**src/rtl/freq_scan_controller_if.sv**
```systemverilog
// AXI4-Lite link between the scan controller (master) and the frequency meter bank (slave).
`timescale 1ns/1ps
interface freq_scan_controller_if;
  logic [15:0] awaddr;
  logic        awvalid;
  logic        awready;
  logic [31:0] wdata;
  logic [3:0]  wstrb;
  logic        wvalid;
  logic        wready;
  logic [1:0]  bresp;
  logic        bvalid;
  logic        bready;
  logic [15:0] araddr;
  logic        arvalid;
  logic        arready;
  logic [31:0] rdata;
  logic [1:0]  rresp;
  logic        rvalid;
  logic        rready;

  modport master (
    output awaddr, awvalid, wdata, wstrb, wvalid, bready, araddr, arvalid, rready,
    input  awready, wready, bresp, bvalid, arready, rdata, rresp, rvalid
  );

  modport slave (
    input  awaddr, awvalid, wdata, wstrb, wvalid, bready, araddr, arvalid, rready,
    output awready, wready, bresp, bvalid, arready, rdata, rresp, rvalid
  );
endinterface

```
**src/rtl/freq_scan_controller.sv**
```systemverilog
// Walks a bank of frequency meters over AXI4-Lite: program gate select, flush the stale
// result, wait for a second fresh result, then present it on the res_* outputs.
`timescale 1ns/1ps
module freq_scan_controller #(
  parameter int unsigned NUM_CH         = 4,
  parameter logic [15:0] BASE_ADDR      = 16'h0000,
  parameter int unsigned POLL_GAP       = 16,
  parameter int unsigned TIMEOUT_CYCLES = 2**24,
  localparam int unsigned CH_W          = $clog2(NUM_CH)
) (
  input  logic            aclk,
  input  logic            aresetn,
  input  logic            start,
  input  logic            continuous,
  input  logic [2:0]      gate_sel,
  output logic            busy,
  output logic            done,
  output logic            res_valid,
  output logic [CH_W-1:0] res_ch,
  output logic [15:0]     res_cnt,
  output logic            res_ovf,
  output logic            res_err,
  freq_scan_controller_if.master m
);

  localparam logic [31:0]     TmoLimit = 32'(TIMEOUT_CYCLES - 1);
  localparam logic [31:0]     GapLast  = 32'(POLL_GAP - 1);
  localparam logic [CH_W-1:0] ChLast   = CH_W'(NUM_CH - 1);

  typedef enum logic [3:0] {
    StIdle, StSelW, StSelB, StClrAr, StClrR, StGap, StPollAr, StPollR, StEmit
  } state_e;

  state_e          state_q, state_d;
  logic [CH_W-1:0] ch_q, ch_d;
  logic [2:0]      gsel_q, gsel_d;
  logic            aw_done_q, aw_done_d;
  logic            w_done_q, w_done_d;
  logic            fresh_q, fresh_d;
  logic            err_q, err_d;
  logic [31:0]     tmo_q, tmo_d;
  logic [31:0]     gap_q, gap_d;
  logic [CH_W-1:0] res_ch_q, res_ch_d;
  logic [15:0]     res_cnt_q, res_cnt_d;
  logic            res_ovf_q, res_ovf_d;
  logic            res_err_q, res_err_d;
  logic            done_q, done_d;
  logic [15:0]     ch_base;
  logic            unused_rdata;

  assign ch_base = BASE_ADDR + 16'({ch_q, 12'h000});

  // Address/data are forced to zero outside their valid phase so idle outputs read as 0.
  assign m.awvalid = (state_q == StSelW) && !aw_done_q;
  assign m.awaddr  = m.awvalid ? ch_base + 16'h0004 : 16'h0000;
  assign m.wvalid  = (state_q == StSelW) && !w_done_q;
  assign m.wdata   = m.wvalid ? {29'b0, gsel_q} : 32'h0;
  assign m.wstrb   = m.wvalid ? 4'hF : 4'h0;
  assign m.bready  = (state_q == StSelB);
  assign m.arvalid = (state_q == StClrAr) || (state_q == StPollAr);
  assign m.araddr  = m.arvalid ? ch_base + 16'h0008 : 16'h0000;
  assign m.rready  = (state_q == StClrR) || (state_q == StPollR);

  assign busy      = (state_q != StIdle);
  assign done      = done_q;
  assign res_valid = (state_q == StEmit);
  assign res_ch    = res_ch_q;
  assign res_cnt   = res_cnt_q;
  assign res_ovf   = res_ovf_q;
  assign res_err   = res_err_q;

  assign unused_rdata = ^m.rdata[31:18];

  always_comb begin
    state_d   = state_q;
    ch_d      = ch_q;
    gsel_d    = gsel_q;
    aw_done_d = aw_done_q;
    w_done_d  = w_done_q;
    fresh_d   = fresh_q;
    err_d     = err_q;
    gap_d     = gap_q;
    res_ch_d  = res_ch_q;
    res_cnt_d = res_cnt_q;
    res_ovf_d = res_ovf_q;
    res_err_d = res_err_q;
    done_d    = 1'b0;
    tmo_d     = (tmo_q == '1) ? tmo_q : tmo_q + 32'd1;

    case (state_q)
      StIdle: begin
        if (start) begin
          state_d = StSelW;
          ch_d    = '0;
          gsel_d  = gate_sel;
          err_d   = 1'b0;
          fresh_d = 1'b0;
        end
      end
      StSelW: begin
        if (m.awvalid && m.awready) aw_done_d = 1'b1;
        if (m.wvalid && m.wready)   w_done_d  = 1'b1;
        if (aw_done_d && w_done_d) begin
          aw_done_d = 1'b0;
          w_done_d  = 1'b0;
          state_d   = StSelB;
        end
      end
      StSelB: begin
        if (m.bvalid) begin
          if (m.bresp != 2'b00) err_d = 1'b1;
          tmo_d   = '0;
          state_d = StClrAr;
        end
      end
      StClrAr: begin
        if (m.arready) state_d = StClrR;
      end
      StClrR: begin
        if (m.rvalid) begin
          if (m.rresp != 2'b00) err_d = 1'b1;
          gap_d   = '0;
          state_d = StGap;
        end
      end
      StGap: begin
        gap_d = gap_q + 32'd1;
        // Only here is the bus idle, so abandoning the channel leaves nothing outstanding.
        if (tmo_q >= TmoLimit) begin
          res_ch_d  = ch_q;
          res_cnt_d = 16'h0000;
          res_ovf_d = 1'b0;
          res_err_d = 1'b1;
          state_d   = StEmit;
        end else if (gap_q >= GapLast) begin
          state_d = StPollAr;
        end
      end
      StPollAr: begin
        if (m.arready) state_d = StPollR;
      end
      StPollR: begin
        if (m.rvalid) begin
          if (m.rresp != 2'b00) err_d = 1'b1;
          gap_d = '0;
          if (!m.rdata[17]) begin
            state_d = StGap;
          end else if (!fresh_q) begin
            // First fresh window may have started under the old gate select.
            fresh_d = 1'b1;
            state_d = StGap;
          end else begin
            res_ch_d  = ch_q;
            res_cnt_d = m.rdata[15:0];
            res_ovf_d = m.rdata[16];
            res_err_d = err_q || (m.rresp != 2'b00);
            state_d   = StEmit;
          end
        end
      end
      StEmit: begin
        err_d   = 1'b0;
        fresh_d = 1'b0;
        if (ch_q != ChLast) begin
          ch_d    = ch_q + CH_W'(1);
          state_d = StSelW;
        end else if (continuous) begin
          ch_d    = '0;
          state_d = StSelW;
        end else begin
          done_d  = 1'b1;
          state_d = StIdle;
        end
      end
      default: state_d = StIdle;
    endcase
  end

  always_ff @(posedge aclk or negedge aresetn) begin
    if (!aresetn) begin
      state_q   <= StIdle;
      ch_q      <= '0;
      gsel_q    <= '0;
      aw_done_q <= 1'b0;
      w_done_q  <= 1'b0;
      fresh_q   <= 1'b0;
      err_q     <= 1'b0;
      tmo_q     <= '0;
      gap_q     <= '0;
      res_ch_q  <= '0;
      res_cnt_q <= '0;
      res_ovf_q <= 1'b0;
      res_err_q <= 1'b0;
      done_q    <= 1'b0;
    end else begin
      state_q   <= state_d;
      ch_q      <= ch_d;
      gsel_q    <= gsel_d;
      aw_done_q <= aw_done_d;
      w_done_q  <= w_done_d;
      fresh_q   <= fresh_d;
      err_q     <= err_d;
      tmo_q     <= tmo_d;
      gap_q     <= gap_d;
      res_ch_q  <= res_ch_d;
      res_cnt_q <= res_cnt_d;
      res_ovf_q <= res_ovf_d;
      res_err_q <= res_err_d;
      done_q    <= done_d;
    end
  end

endmodule

```
**src/flat_wrapper.sv**
```systemverilog
// flat-port wrapper written by rule: the top's interface ports become plain ports
module freq_scan_controller_flat 
#(
  parameter int unsigned NUM_CH         = 4,
  parameter logic [15:0] BASE_ADDR      = 16'h0000,
  parameter int unsigned POLL_GAP       = 16,
  parameter int unsigned TIMEOUT_CYCLES = 2**24,
  localparam int unsigned CH_W          = $clog2(NUM_CH)
)
  (aclk, aresetn, start, continuous, gate_sel, busy, done, res_valid, res_ch, res_cnt, res_ovf, res_err, m_awaddr, m_awvalid, m_wdata, m_wstrb, m_wvalid, m_bready, m_araddr, m_arvalid, m_rready, m_awready, m_wready, m_bresp, m_bvalid, m_arready, m_rdata, m_rresp, m_rvalid);
  freq_scan_controller_if m_i ();
  input  logic aclk;
  input  logic aresetn;
  input  logic start;
  input  logic continuous;
  input  logic [2:0] gate_sel;
  output logic busy;
  output logic done;
  output logic res_valid;
  output logic [CH_W-1:0] res_ch;
  output logic [15:0] res_cnt;
  output logic res_ovf;
  output logic res_err;
  output wire logic [$bits(m_i.awaddr)-1:0] m_awaddr;
  output wire logic [$bits(m_i.awvalid)-1:0] m_awvalid;
  output wire logic [$bits(m_i.wdata)-1:0] m_wdata;
  output wire logic [$bits(m_i.wstrb)-1:0] m_wstrb;
  output wire logic [$bits(m_i.wvalid)-1:0] m_wvalid;
  output wire logic [$bits(m_i.bready)-1:0] m_bready;
  output wire logic [$bits(m_i.araddr)-1:0] m_araddr;
  output wire logic [$bits(m_i.arvalid)-1:0] m_arvalid;
  output wire logic [$bits(m_i.rready)-1:0] m_rready;
  input wire logic [$bits(m_i.awready)-1:0] m_awready;
  input wire logic [$bits(m_i.wready)-1:0] m_wready;
  input wire logic [$bits(m_i.bresp)-1:0] m_bresp;
  input wire logic [$bits(m_i.bvalid)-1:0] m_bvalid;
  input wire logic [$bits(m_i.arready)-1:0] m_arready;
  input wire logic [$bits(m_i.rdata)-1:0] m_rdata;
  input wire logic [$bits(m_i.rresp)-1:0] m_rresp;
  input wire logic [$bits(m_i.rvalid)-1:0] m_rvalid;
  assign m_awaddr = m_i.awaddr;
  assign m_awvalid = m_i.awvalid;
  assign m_wdata = m_i.wdata;
  assign m_wstrb = m_i.wstrb;
  assign m_wvalid = m_i.wvalid;
  assign m_bready = m_i.bready;
  assign m_araddr = m_i.araddr;
  assign m_arvalid = m_i.arvalid;
  assign m_rready = m_i.rready;
  assign m_i.awready = m_awready;
  assign m_i.wready = m_wready;
  assign m_i.bresp = m_bresp;
  assign m_i.bvalid = m_bvalid;
  assign m_i.arready = m_arready;
  assign m_i.rdata = m_rdata;
  assign m_i.rresp = m_rresp;
  assign m_i.rvalid = m_rvalid;
  freq_scan_controller #(.NUM_CH(NUM_CH), .BASE_ADDR(BASE_ADDR), .POLL_GAP(POLL_GAP), .TIMEOUT_CYCLES(TIMEOUT_CYCLES)) u_core (.aclk(aclk), .aresetn(aresetn), .start(start), .continuous(continuous), .gate_sel(gate_sel), .busy(busy), .done(done), .res_valid(res_valid), .res_ch(res_ch), .res_cnt(res_cnt), .res_ovf(res_ovf), .res_err(res_err), .m(m_i));
endmodule
```
**config.mk**
```make
export PLATFORM = asap7
export DESIGN_NAME = freq_scan_controller_flat
export DESIGN_NICKNAME = d
export VERILOG_FILES = /design/src/rtl/freq_scan_controller_if.sv /design/src/rtl/freq_scan_controller.sv /design/src/flat_wrapper.sv
export SDC_FILE = /design/constraint.sdc
export NUM_CORES = 1
export LEC_CHECK = 0
export ABC_AREA = 1
export BUFFER_PORTS_ARGS = -buffer_cell BUFx4_ASAP7_75t_R
export CORE_UTILIZATION = 55
export CORNER = TC
export CTS_CLUSTER_DIAMETER = 50
export DETAILED_ROUTE_END_ITERATION = 8
export PLACE_DENSITY_LB_ADDON = 0.08
export SLEW_MARGIN = 20
export SYNTH_ARGS = -nofsm -noshare
export SYNTH_HDL_FRONTEND = slang
export SYNTH_SLANG_ARGS = --single-unit
```
**constraint.sdc**
```tcl
# times in ps, capacitances in fF
create_clock -name aclk -period 590 [get_ports aclk]
set_input_delay 118 -clock aclk [delete_from_list [all_inputs] [get_ports aclk]]
set_output_delay 118 -clock aclk [all_outputs]
set_load 1 [all_outputs]
```
Word-level counts from Yosys, hierarchy flattened:

Index checks and enable logic that the tools add are counted.

* register bits after elaboration: 98
* output and inout bits: 96
* word-level logic and storage cells: 138
* bits of input ports: 48

* reductions and logical operators: 27
* eq/ne operators: 25
* add/subtract/negate cells: 5
* $lt $le $gt $ge: 2
* mux-type cells: 65

Operator list (count)
* 32-bit two-way mux: 4
* 16-bit two-way mux: 6
* 32-bit by 1-bit adder with 32-bit output (second input constant): 2
* 32-bit case mux with 2 select lines: 1
* 4-bit two-way mux: 13
* 4-bit case mux with 9 select lines: 1
* 32-bit == test (second input constant): 1
* 32-bit by 24-bit >= comparator with 1-bit output (second input constant): 1
* 32-bit by 4-bit >= comparator with 1-bit output (second input constant): 1
* 16-bit case mux with 2 select lines: 1
* 1-bit two-way mux: 25
* 4-bit by 3-bit == test with 1-bit output (second input constant): 4
* 2-bit != test (second input constant): 8
* 14-bit by 3-bit adder with 15-bit output (second input constant): 1
* 14-bit by 4-bit adder with 15-bit output (second input constant): 1
* 2-bit two-way mux: 7
* 2-bit by 1-bit != test with 1-bit output (second input constant): 6
* 2-bit nonzero test: 5
* 4-bit by 2-bit == test with 1-bit output (second input constant): 2
* 2-bit case mux with 2 select lines: 2
* 8-bit AND reduction: 1
* 4-bit nonzero test: 2
* 6-bit AND reduction: 1
* 1-bit logical AND: 5
* other kinds (18): 23

Depth between registers and ports, before layout:

Gate-level depths: netlist of the first run.

* depth in word-level cells: 8
* depth in mapped cells: 10
* mapped depth without buffers: 9

Least setup slack after synthesis of the first run:

No wires, ideal clock.

* path type: register -> output
* start point: register u_core.state_q[1]
* end point: output port m_araddr[3]
* buffers on the path: 1
* path slack: 252.6 ps
* stages on the path, launching flop included: 7
* arrival: 219.4 ps
* required time: 472.0 ps
* cells stage by stage: DFFASRHQNx1 -> INVx2 -> NAND2x1 -> NOR2x1 -> NOR2x1 -> INVx1 -> BUFx2

* word-level cells in the longest chain between the ends: 3
* elaborated cells on any way between the ends: 4
* those cells by class: 2 x eq/ne; 1 x mux; 1 x reduce/logical

Ends and longest elaborated chain
* start, declared: line freq_scan_controller.sv:34 `state_e state_q, state_d;`
* start signal, assigned: line freq_scan_controller.sv:181 `state_q <= StIdle;`
* start signal, assigned: line freq_scan_controller.sv:196 `state_q <= state_d;`
* 4-bit by 2-bit == test with 1-bit output or 4-bit by 3-bit == test with 1-bit output (tied branches): line freq_scan_controller.sv:60 `assign m.arvalid = (state_q == StClrAr) || (state_q == StPollAr);`
* 1-bit logical OR *: line freq_scan_controller.sv:60
* named net m_arvalid: line flat_wrapper.sv:31 `output wire logic [$bits(m_i.arvalid)-1:0] m_arvalid;`
* 16-bit two-way mux *: line freq_scan_controller.sv:61 `assign m.araddr = m.arvalid ? ch_base + 16'h0008 : 16'h0000;`
* end, declared: line flat_wrapper.sv:30 `output wire logic [$bits(m_i.araddr)-1:0] m_araddr;`

The timed path passes the listed nets; every way through them passes the cells marked *.

Worst setup path after layout of the first run:

* start point: register u_core.state_q[0]
* end point: output port m_araddr[12]

* word-level cells in the longest chain between the ends: 3
* elaborated cells on any way between the ends: 4
* those cells by class: 2 x eq/ne; 1 x mux; 1 x reduce/logical

Ends and longest elaborated chain (line)
* 4-bit by 2-bit == test with 1-bit output or 4-bit by 3-bit == test with 1-bit output (tied branches): freq_scan_controller.sv:60
* 1-bit logical OR *: freq_scan_controller.sv:60
* 16-bit two-way mux *: freq_scan_controller.sv:61

Every way passes the cells marked *; elsewhere a longest branch is shown, timed or not.

==> Flow_metrics.wiki, run 1 <==
{| class="wikitable"
! Metric !! Value
|-
| Via count of the first global-routing pass || 6,474
|-
| Die Wd || 15.4 um
|-
| Unrepaired setup endpoints after global routing || no
|-
| Starting density of the core || 55.9%
|-
| Y dimension of the die || 15.4 um
|-
| Data arrival time of the critical path || 318 ps
|-
| Cell area after technology mapping || 98.6 um^2
|-
| Clock insertion delay at the later pin of the skew report || 67 ps
|-
| # port buffers || 74
|-
| Critical path startpoint category || flop
|-
| Remaining design rule violation count || 0
|-
| Top-level port count || 144
|-
| Detailed Route WL || 1790 um
|-
| Worst VDD drop || 0.00251 V
|-
| Internal Power || 0.436 mW
|-
| Primary FF master, synth || DFFASRHQNx1_ASAP7_75t_R
|-
| Dominant combinational cell family by area after synthesis || simple AND/OR/NAND/NOR gates
|-
| Path class of the lowest-slack min-delay path || input pin to asynchronous set/reset pin
|-
| Adder-cell area share of the yosys netlist || 0%
|-
| Area taken by multi-input logic gates || 50.3 um^2
|-
| Clock-pin slew of the registers on the worst-case setup and hold paths || 28 ps
|-
| Sequential Power Share || 33.7%
|-
| Standard-cell rows || 49
|-
| Worst Setup End Kind || primary output
|-
| Final Max Tran Viols || 0
|-
| Sequential area share after synthesis || 37.7%
|-
| Fill cell count || 1,001
|-
| CP required || 472 ps
|-
| Total clock buffers created by CTS || 9
|-
| Max Cap Violations || 0
|-
| Xor and xnor fraction of the mapped netlist area || 3.74%
|-
| # clock sinks || 98
|-
| Highest metal layer used by the detailed router || M5
|-
| Pin count of the biggest net entering global routing || 99
|-
| Static leakage power || 82.3 nW
|-
| Min Clock Period, post-route || 436 ps
|-
| Total power density per cell area || 7210 nW/um^2
|-
| Overall fraction of global-route tracks in use || 9.54%
|-
| Nets || 969
|-
| Most frequent cells in the layout || 98 x DFFASRHQNx1_ASAP7_75t_R, 98 x TIEHIx1_ASAP7_75t_R, 91 x INVx1_ASAP7_75t_R
|-
| Fin Clk Skew || 5.57 ps
|-
| Largest fanout on the critical path || 6
|-
| Max clock buf depth || 2
|-
| Pre-Repair DR Iteration Count || 4
|-
| Final design instance area without fill || 112 um^2
|-
| Wire length on M4 || 136 um
|-
| Count of endpoints failing hold in the final timing report || 0
|-
| Wire length on M3 || 914 um
|-
| DR WL/cell || 1.75 um
|-
| Remaining global-route overflow || 0
|-
| Ratio of cells with drive above 1 in the final layout || 22.2%
|-
| Final worst-path cycle share || 74.0%
|-
| Achievable clock frequency || 2290 MHz
|-
| Total via count after detailed routing || 6,555
|-
| Area of all sequential standard cells || 37.1 um^2
|-
| Clk pwr share || 14.0%
|-
| Fraction of power consumed by combinational cells || 52.3%
|-
| Syn avg cell area || 0.130 um^2
|-
| Buffer type at the clock tree root || BUFx4_ASAP7_75t_R
|-
| Vias per Instance || 6.40
|-
| Core box area || 176 um^2
|-
| Post-synthesis share of cell area spent on and, or, nand and nor gates || 30.0%
|-
| Number of antenna cells inserted || 0
|-
| Final HPWL DP || 1370 um
|-
| GPL Wtd Cong || 0.553
|-
| Post-detailed-route count of antenna-violating nets || 0
|-
| Total of hold buffers inserted after clock tree synthesis || 0
|-
| Sum of routed wire segments on M2 || 647 um
|-
| Worst Path Class, Setup || flop to primary output
|-
| Number of H-tree levels || 3
|-
| Post-synthesis cell count || 759
|-
| Run status || complete, no violations
|-
| Transition time at the pin with the least slew margin || 149 ps
|-
| Aggregate negative setup slack || 0 ps
|-
| Compound-Gate Fraction of Synth Area || 17.3%
|-
| Total of cells resized after clock tree synthesis || 0
|-
| Wire length of the first global-routing pass || 2940 um
|-
| Area Overhead vs Synth || 13.5%
|-
| Number of setup buffers added after CTS || 0
|-
| Slew margin rel. || 53.4%
|-
| Area after DPL || 109 um^2
|-
| Die area || 237 um^2
|-
| Fraction of power spent switching nets || 46.0%
|-
| TritonCTS clock tree || built
|-
| Netlist cell types || 36
|-
| Synth async-reset ratio || 100%
|-
| Number of failing setup endpoints in the final timing report || 0
|-
| Yosys Warn Count || 1
|-
| Number of DRC markers after the initial detailed-route iteration || 174
|-
| Post-synthesis register bit count || 98
|-
| Net switching component of the power || 0.371 mW
|}
power by group through the flow:
stage	clock, mW	sequential, mW	combinational (mW)
finish	0.113	0.272	0.422
global route	0.121	0.276	0.444
floorplan	0	0.264	0.377
CTS	0.116	0.272	0.422
detailed placement	0	0.277	0.421
global placement	0	0.276	0.417
area by class of cell:
type                       instances  area share [%]
multi-input combinational        479            44.9
timing repair buffer              79            7.66
clock inverter                     3           0.221
sequential                        98            33.2
tie                              153            5.98
tap                               98            2.55
clock buffer                      13            1.32
inverter                         101            4.18
critical path, stage by stage (launching register included):
cell,delay [ps]
DFFASRHQNx1_ASAP7_75t_R,101
NAND2x1_ASAP7_75t_R,52
NOR2x1_ASAP7_75t_R,30
NOR2x1_ASAP7_75t_R,26
NOR2x1_ASAP7_75t_R,13
BUFx4_ASAP7_75t_R,30
worst paths after layout:
kind,start,cells past startpoint,end,slack (ps)
hold / removal,aresetn,1,u_core.res_cnt[1],54
max in group asynchronous,aresetn,3,u_core.gap_q[26],417
setup / recovery,u_core.state_q[0],5,m_araddr[12],154
min in group aclk,u_core.gap_q[1],1,u_core.gap_q[1],58
hold reg to reg,u_core.gap_q[1],1,u_core.gap_q[1],58
setup reg to reg,u_core.state_q[0],10,u_core.res_cnt[9],198
flip-flops by register name (all words and copies together) (netlist names):
register and count:
u_core.res_cnt 16, u_core.done 1, u_core.ch_q 2, u_core.res_ovf 1
u_core.fresh_q 1, u_core.w_done_q 1, u_core.gsel_q 3, u_core.tmo_q 32
u_core.state_q 4, u_core.gap_q 32, u_core.res_err 1, u_core.err_q 1
u_core.aw_done_q 1, u_core.res_ch 2
cell families after synthesis:
family	after synthesis
other	2
buffers and inverters	180
flip-flops	98
AND/OR/NAND/NOR	305
AO/OA/AOI/OAI	151
XOR/XNOR	23
per-stage QoR:
| stage | std cells | utilization (%) | hold slack [ps] | setup slack (ps) | power, mW |
|---|---|---|---|---|---|
| finish | 1024 | 63.4 | 54.1 | 154 | 0.807 |
| global placement | 1006 | 62.0 | 59.7 | 197 | 0.693 |
| floorplan | 910 | - | 58.2 | 253 | 0.641 |
| detailed placement | 1006 | 62.0 | 60.1 | 193 | 0.699 |
| global route | 1024 | 63.4 | 51.4 | 137 | 0.841 |
| CTS | 1022 | 63.0 | 58.8 | 151 | 0.811 |
cells in the mapped netlist, types with 4 or more instances:
cell                     instances  area, um^2
BUFx3_ASAP7_75t_R                4       0.350
XNOR2x2_ASAP7_75t_R              4       0.642
NAND2x1_ASAP7_75t_R             80        7.00
OR3x1_ASAP7_75t_R                7       0.612
AND3x1_ASAP7_75t_R              32        2.80
NOR2x1_ASAP7_75t_R              89        7.79
NAND2x2_ASAP7_75t_R              8        1.17
INVx1_ASAP7_75t_R               91        3.98
AOI21x1_ASAP7_75t_R             29        3.38
NAND3x1_ASAP7_75t_R             13        2.08
XOR2x2_ASAP7_75t_R              19        3.05
BUFx2_ASAP7_75t_R               70        5.10
AND4x1_ASAP7_75t_R              13        1.33
NOR2x2_ASAP7_75t_R               8        1.17
AND2x2_ASAP7_75t_R              37        3.24
OA21x2_ASAP7_75t_R              22        2.25
NOR3x1_ASAP7_75t_R               9        1.44
INVx2_ASAP7_75t_R                5       0.292
OR4x1_ASAP7_75t_R                7       0.714
AO21x1_ASAP7_75t_R              21        1.84
OAI22x1_ASAP7_75t_R              4       0.583
OAI21x1_ASAP7_75t_R             66        7.70
DFFASRHQNx1_ASAP7_75t_R         98        37.1
layer usage:
layer / vias to the layer above / global-route usage (%)
M1: 2540 / -
M2: 3619 / 20.6
M3: 307 / 20.1
M4: 89 / 2.12
M5: 0 / 3.77
M6: 0 / 0
M7: - / 0
No activity file was read; power rests on OpenSTA's default activity.
==> run 2, diff against run 1 <==
==> constraint.sdc (replaced) <==
# times in ps, capacitances in fF
create_clock -name aclk -period 450 [get_ports aclk]
set_input_delay 90 -clock aclk [delete_from_list [all_inputs] [get_ports aclk]]
set_output_delay 90 -clock aclk [all_outputs]
set_load 1 [all_outputs]
==> run 2 against run 1 <==
Compared with the run above: global-route usage increased by 0.21 points; power increased by 34%; setup slack got worse by 110 ps; core utilization increased by 0.17 points; sequential share of layout area decreased by 0.090 points.
==> Flow_metrics.wiki, run 2 (synthesis gave the netlist of run 1 again) <==
{| class="wikitable"
! Metric !! Value
|-
| Standard-cell rows || 49 (unchanged)
|-
| Number of antenna cells inserted || 0 (unchanged)
|-
| Data arrival time of the critical path || 319 ps (about the same)
|-
| Total via count after detailed routing || 6,611 (+0.85%)
|-
| CP max stage delay || 101 ps (about the same)
|-
| Nets || 972 (+0.31%)
|-
| GPL Wtd Cong || 0.560 (+1.2%)
|-
| Min Clock Period, post-route || 409 ps
|-
| Sum of routed wire segments on M2 || 662 um (+2.3%)
|-
| Final Max Tran Viols || 0 (unchanged)
|-
| Wire length on M3 || 915 um (+0.11%)
|-
| Worst Path Class, Setup || flop to primary output
|-
| Static leakage power || 82.9 nW (+0.65%)
|-
| Number of H-tree levels || 3 (unchanged)
|-
| Buf+Inv Stages, Crit Path || 1 (unchanged)
|-
| Flop2flop setup slack || 78 ps (-120 ps)
|-
| Area Overhead vs Synth || 13.8%
|-
| Aggregate negative setup slack || 0 ps (unchanged)
|-
| Worst Setup End Kind || primary output
|-
| Total of hold buffers inserted after clock tree synthesis || 0 (unchanged)
|-
| Max Cap Violations || 0 (unchanged)
|-
| # clock sinks || 98 (unchanged)
|-
| Clock-pin slew of the registers on the worst-case setup and hold paths || 27 ps (about the same)
|-
| Wire length of the first global-routing pass || 2960 um (+0.89%)
|-
| Most frequent cells in the layout || 98 x DFFASRHQNx1_ASAP7_75t_R, 98 x TIEHIx1_ASAP7_75t_R, 91 x INVx1_ASAP7_75t_R
|-
| Die Wd || 15.4 um (unchanged)
|-
| Transition time at the pin with the least slew margin || 141 ps (-7.63 ps)
|-
| Pin count of the biggest net entering global routing || 95 (-4.0%)
|-
| Total of cells resized after clock tree synthesis || 0 (unchanged)
|-
| Y dimension of the die || 15.4 um (unchanged)
|-
| Remaining design rule violation count || 0 (unchanged)
|-
| Unrepaired setup endpoints after global routing || no
|-
| Worst path slowest cell || DFFASRHQNx1_ASAP7_75t_R
|-
| Ratio of cells with drive above 1 in the final layout || 22.4% (+0.17 points)
|-
| Slew margin rel. || 55.8% (+2.4 points)
|-
| Count of endpoints failing hold in the final timing report || 0 (unchanged)
|-
| Max clock buf depth || 2 (unchanged)
|-
| Final HPWL DP || 1390 um (+1.3%)
|-
| CP required || 360 ps (-112 ps)
|-
| Buffer type at the clock tree root || BUFx4_ASAP7_75t_R
|-
| Remaining global-route overflow || 0 (unchanged)
|-
| Fill cell count || 967 (-3.4%)
|-
| Run status || complete, no violations
|-
| Fin Clk Skew || 5.08 ps (-0.488 ps)
|-
| Ordered list of cells on the worst path || NAND2x1 > NOR2x1 > NOR2x1 > NOR2x1 > BUFx4
|-
| Critical path startpoint category || flop
|-
| Number of setup buffers added after CTS || 0 (unchanged)
|-
| CP dominant cell by count || NOR2x1_ASAP7_75t_R
|-
| Pre-Repair DR Iteration Count || 3 (-1)
|-
| Total power density per cell area || 9600 nW/um^2 (+33%)
|-
| Number of failing setup endpoints in the final timing report || 0 (unchanged)
|-
| Area after DPL || 110 um^2 (+0.29%)
|-
| Post-detailed-route count of antenna-violating nets || 0 (unchanged)
|-
| # port buffers || 74 (unchanged)
|-
| Wire length on M4 || 156 um (+15%)
|-
| Largest delay share family, worst path || simple AND/OR/NAND/NOR gates
|-
| Clock insertion delay at the later pin of the skew report || 67 ps (about the same)
|-
| Total clock buffers created by CTS || 9 (unchanged)
|-
| Worst VDD drop || 0.00284 V (+13%)
|-
| TritonCTS clock tree || built
|-
| Core box area || 176 um^2 (unchanged)
|-
| Overall fraction of global-route tracks in use || 9.75% (+0.21 points)
|-
| Via count of the first global-routing pass || 6,289 (-2.9%)
|-
| Number of DRC markers after the initial detailed-route iteration || 158 (-9.2%)
|-
| Top-level port count || 144 (unchanged)
|-
| DR WL/cell || 1.78 um (+2.0%)
|-
| Path class of the lowest-slack min-delay path || input pin to asynchronous set/reset pin
|-
| Starting density of the core || 55.9% (unchanged)
|-
| Largest fanout on the critical path || 6 (unchanged)
|-
| Vias per Instance || 6.44 (+0.66%)
|-
| Final design instance area without fill || 112 um^2 (+0.27%)
|-
| Achievable clock frequency || 2450 MHz
|-
| Die area || 237 um^2 (unchanged)
|-
| Detailed Route WL || 1830 um (+2.2%)
|-
| Final worst-path cycle share || 90.9%
|}
## run 2: cell count changes in the layout (fill, tap and decap cells not counted)
| cell | change |
|---|---|
| BUFx3_ASAP7_75t_R | +2 |
| BUFx8_ASAP7_75t_R | +2 |
| BUFx10_ASAP7_75t_R | -1 |
| BUFx6f_ASAP7_75t_R | +1 |
| INVx3_ASAP7_75t_R | -1 |
| INVx4_ASAP7_75t_R | -1 |
## run 2: metrics by stage
step | std cells | utilization [%] | power [mW] | hold WS (ps) | worst slack, ps
finish | 1026 | 63.6 | 1.08 | 29.0 | 41.2
global route | 1026 | 63.6 | 1.13 | 24.8 | 24.9
CTS | 1024 | 63.2 | 1.08 | 47.0 | 37.0
detailed placement | 1009 | 62.2 | 0.936 | 61.4 | 81.8
global placement | 1009 | 62.2 | 0.927 | 59.7 | 87.7
floorplan | 910 | - | 0.840 | 58.2 | 141
## run 2: worst register-to-register path, stage delays in order (launching register included)
cell	delay, ps
DFFASRHQNx1_ASAP7_75t_R	75
NOR2x2_ASAP7_75t_R	29
NAND2x2_ASAP7_75t_R	27
NOR2x2_ASAP7_75t_R	29
NAND2x2_ASAP7_75t_R	32
OAI21x1_ASAP7_75t_R	21
AOI21x1_ASAP7_75t_R	65
NOR2x2_ASAP7_75t_R	32
INVx4_ASAP7_75t_R	36
OAI21x1_ASAP7_75t_R	20
## run 2: power breakdown
part           switching (mW)  internal [mW]
clock network          0.0825         0.0656
registers              0.0755          0.285
logic                   0.334          0.234
## run 2: worst paths after layout
path | start | end | cells past startpoint
min in group aclk | m_rdata[5] | u_core.res_cnt[5] | 3
min reg2reg | u_core.gap_q[1] | u_core.gap_q[1] | 1
max in group asynchronous | aresetn | u_core.done | 3
max reg2reg | u_core.tmo_q[0] | u_core.res_cnt[11] | 9
max | u_core.state_q[0] | m_araddr[13] | 5
min | aresetn | u_core.res_cnt[1] | 1
## run 2: final cells by class
type	instances	area [um^2]	area share, %
clock buffer	14	1.62	1.44
sequential	98	37.1	33.1
timing repair buffer	82	8.89	7.92
clock inverter	1	0.0875	0.0779
tie	153	6.69	5.96
inverter	101	4.68	4.17
tap	98	2.86	2.55
multi-input combinational	479	50.3	44.8
## run 2: metal layers
layer	vias up	GRT usage, %	part of all wire [%]
M7	-	0	0
M3	350	19.8	50
M1	2545	-	-
M4	95	2.12	8.5
M5	2	3.92	5.0
M2	3619	21.9	36
M6	0	0	0
==> run 3, diff against run 2 <==
--- a/config.mk
+++ b/config.mk
@@ -11,6 +11,7 @@
 export CORNER = TC
 export CTS_CLUSTER_DIAMETER = 50
 export DETAILED_ROUTE_END_ITERATION = 8
+export MAX_ROUTING_LAYER = M5
 export PLACE_DENSITY_LB_ADDON = 0.08
 export SLEW_MARGIN = 20
 export SYNTH_ARGS = -nofsm -noshare
==> run 3 against run 2 <==
Compared with the run above: via count down 0.80%; combinational power about the same; routed wire length down 0.49%; power up 0.99%; critical path depth unchanged; die area unchanged; global-route usage up 2.9 points; critical endpoint is now m_araddr[3]; largest power group unchanged.
==> Flow_metrics.wiki, run 3 (synthesis gave the netlist of run 1 again) <==
{| class="wikitable"
! Metric !! Value
|-
| Final HPWL DP || 1380 um (-0.11%)
|-
| Number of H-tree levels || 3 (unchanged)
|-
| Total of cells resized after clock tree synthesis || 0 (unchanged)
|-
| Largest fanout on the critical path || 6 (unchanged)
|-
| Worst path slowest cell || DFFASRHQNx1_ASAP7_75t_R
|-
| Wire length on M3 || 905 um (-1.1%)
|-
| Transition time at the pin with the least slew margin || 147 ps (+5.60 ps)
|-
| Endpoint of the worst register-to-register path || u_core.res_cnt[2]
|-
| Fill cell count || 990 (+2.4%)
|-
| Number of DRC markers after the initial detailed-route iteration || 154 (-2.5%)
|-
| Final Max Tran Viols || 0 (unchanged)
|-
| Flop2flop setup slack || 78 ps (about the same)
|-
| Core box area || 176 um^2 (unchanged)
|-
| Ratio of cells with drive above 1 in the final layout || 22.4% (unchanged)
|-
| Vias per Instance || 6.39 (-0.80%)
|-
| Number of failing setup endpoints in the final timing report || 0 (unchanged)
|-
| Worst VDD drop || 0.00352 V (+24%)
|-
| Starting density of the core || 55.9% (unchanged)
|-
| Max clock buf depth || 2 (unchanged)
|-
| TritonCTS clock tree || built
|-
| GPL Wtd Cong || 0.618 (+10%)
|-
| Buffer type at the clock tree root || BUFx4_ASAP7_75t_R
|-
| Worst setup startpoint || u_core.state_q[0]
|-
| # port buffers || 74 (unchanged)
|-
| DR WL/cell || 1.77 um (-0.49%)
|-
| Path class of the lowest-slack min-delay path || input pin to asynchronous set/reset pin
|-
| Critical path startpoint category || flop
|-
| Number of setup buffers added after CTS || 0 (unchanged)
|-
| Wire length of the first global-routing pass || 2990 um (+0.88%)
|-
| Slew margin rel. || 54.0% (-1.8 points)
|-
| Detailed Route WL || 1820 um (-0.49%)
|-
| Data arrival time of the critical path || 321 ps (+2 ps)
|-
| Cell depth of the worst flop-to-flop path || 9 (unchanged)
|-
| Pre-Repair DR Iteration Count || 3 (unchanged)
|-
| Count of endpoints failing hold in the final timing report || 0 (unchanged)
|-
| Wire length on M4 || 118 um (-24%)
|-
| Achievable clock frequency || 2430 MHz (-0.61%)
|-
| Clock insertion delay at the later pin of the skew report || 68 ps (about the same)
|-
| Number of cells on the critical path || 5 (unchanged)
|-
| Aggregate negative setup slack || 0 ps (unchanged)
|-
| Min Clock Period, post-route || 411 ps (+2.49 ps)
|-
| Static leakage power || 83.2 nW (+0.35%)
|-
| Most frequent cells in the layout || 98 x DFFASRHQNx1_ASAP7_75t_R, 98 x TIEHIx1_ASAP7_75t_R, 91 x INVx1_ASAP7_75t_R
|-
| Ordered list of cells on the worst path || NAND2x1 > NOR2x1 > NOR2x1 > INVx1 > BUFx4
|-
| Total clock buffers created by CTS || 9 (unchanged)
|-
| Pin count of the biggest net entering global routing || 95 (unchanged)
|-
| Die area || 237 um^2 (unchanged)
|-
| CP max stage delay || 101 ps (about the same)
|-
| Via count of the first global-routing pass || 6,363 (+1.2%)
|-
| CP required || 360 ps (about the same)
|-
| Capturing element of the worst setup path || m_araddr[3]
|-
| Top-level port count || 144 (unchanged)
|-
| Worst Setup End Kind || primary output
|-
| Remaining global-route overflow || 0 (unchanged)
|-
| Area Overhead vs Synth || 14.2%
|-
| Run status || complete, no violations
|-
| Fin Clk Skew || 6.32 ps (+1.23 ps)
|-
| Nets || 972 (unchanged)
|-
| # clock sinks || 98 (unchanged)
|-
| Worst Path Class, Setup || flop to primary output
|-
| Total of hold buffers inserted after clock tree synthesis || 0 (unchanged)
|-
| CP dominant cell by count || NOR2x1_ASAP7_75t_R
|-
| Sum of routed wire segments on M2 || 691 um (+4.4%)
|-
| Origin of the critical flop-to-flop path || u_core.tmo_q[0]
|-
| Post-detailed-route count of antenna-violating nets || 0 (unchanged)
|-
| Largest delay share family, worst path || simple AND/OR/NAND/NOR gates
|-
| Standard-cell rows || 49 (unchanged)
|-
| Y dimension of the die || 15.4 um (unchanged)
|-
| Clock-pin slew of the registers on the worst-case setup and hold paths || 28 ps (about the same)
|-
| Final worst-path cycle share || 91.4% (+0.55 points)
|-
| Unrepaired setup endpoints after global routing || no
|-
| Total via count after detailed routing || 6,558 (-0.80%)
|-
| Die Wd || 15.4 um (unchanged)
|-
| Final design instance area without fill || 113 um^2 (+0.32%)
|-
| Remaining design rule violation count || 0 (unchanged)
|-
| Buf+Inv Stages, Crit Path || 2 (+1)
|-
| Number of antenna cells inserted || 0 (unchanged)
|-
| Area after DPL || 110 um^2 (unchanged)
|-
| Pre-CTS setup slack || 80.6 ps (-1.20 ps)
|-
| Minimum setup slack in the final design || 38.7 ps (-2.49 ps)
|-
| Total power density per cell area || 9670 nW/um^2 (+0.66%)
|-
| Max Cap Violations || 0 (unchanged)
|-
| Overall fraction of global-route tracks in use || 12.6% (+2.9 points)
|}
==> run 3: cell types whose count changed in the layout (fill, tap and decap cells not counted), sizes merged <==
cell and change:
BUF -1, CKINVDC +1
==> run 3: how the worst min path moves through the flow <==
stage | startpoint | end | slack [ps] | depth (start not counted)
after floorplan | u_core.gap_q[1] | u_core.gap_q[1] | 58 | 1
after detailed placement | u_core.tmo_q[31] | u_core.tmo_q[31] | 61 | 1
final | aresetn | u_core.res_cnt[1] | 27 | 1
after CTS | continuous | u_core.done | 47 | 3
after global placement | u_core.gap_q[1] | u_core.gap_q[1] | 60 | 1
after global routing | aresetn | u_core.res_cnt[1] | 24 | 1
==> run 3: final cells by class <==
class	instances	area [um^2]	share of cell area (%)
clock buffer	13	1.68	1.49
clock inverter	2	0.394	0.350
inverter	101	4.68	4.16
multi-input combinational	479	50.3	44.6
sequential	98	37.1	33.0
tap	98	2.86	2.54
tie	153	6.69	5.94
timing repair buffer	82	8.89	7.90
==> run 3: stage by stage <==
stage	utilization (%)	std cells	hold WS (ps)	power [mW]
floorplan	-	910	58.2	0.840
global placement	62.2	1009	59.7	0.927
detailed placement	62.2	1009	60.8	0.936
CTS	63.4	1024	46.5	1.09
global route	63.8	1026	23.9	1.13
finish	63.8	1026	27.0	1.09
==> run 3: per-layer routing <==
| layer | global-route usage, % | vias to the layer above | share of wire (%) |
|---|---|---|---|
| M3 | 19.8 | 328 | 50 |
| M6 | - | 0 | 0 |
| M4 | 1.85 | 93 | 6.5 |
| M7 | - | - | 0 |
| M2 | 21.8 | 3592 | 38 |
| M5 | 4.14 | 0 | 5.5 |
| M1 | - | 2545 | - |
==> run 3: power by group <==
group | internal [mW] | switching [mW] | total [mW]
clock | 0.0721 | 0.0861 | 0.158
combinational | 0.234 | 0.335 | 0.570
sequential | 0.285 | 0.0755 | 0.361
total | 0.592 | 0.497 | 1.09
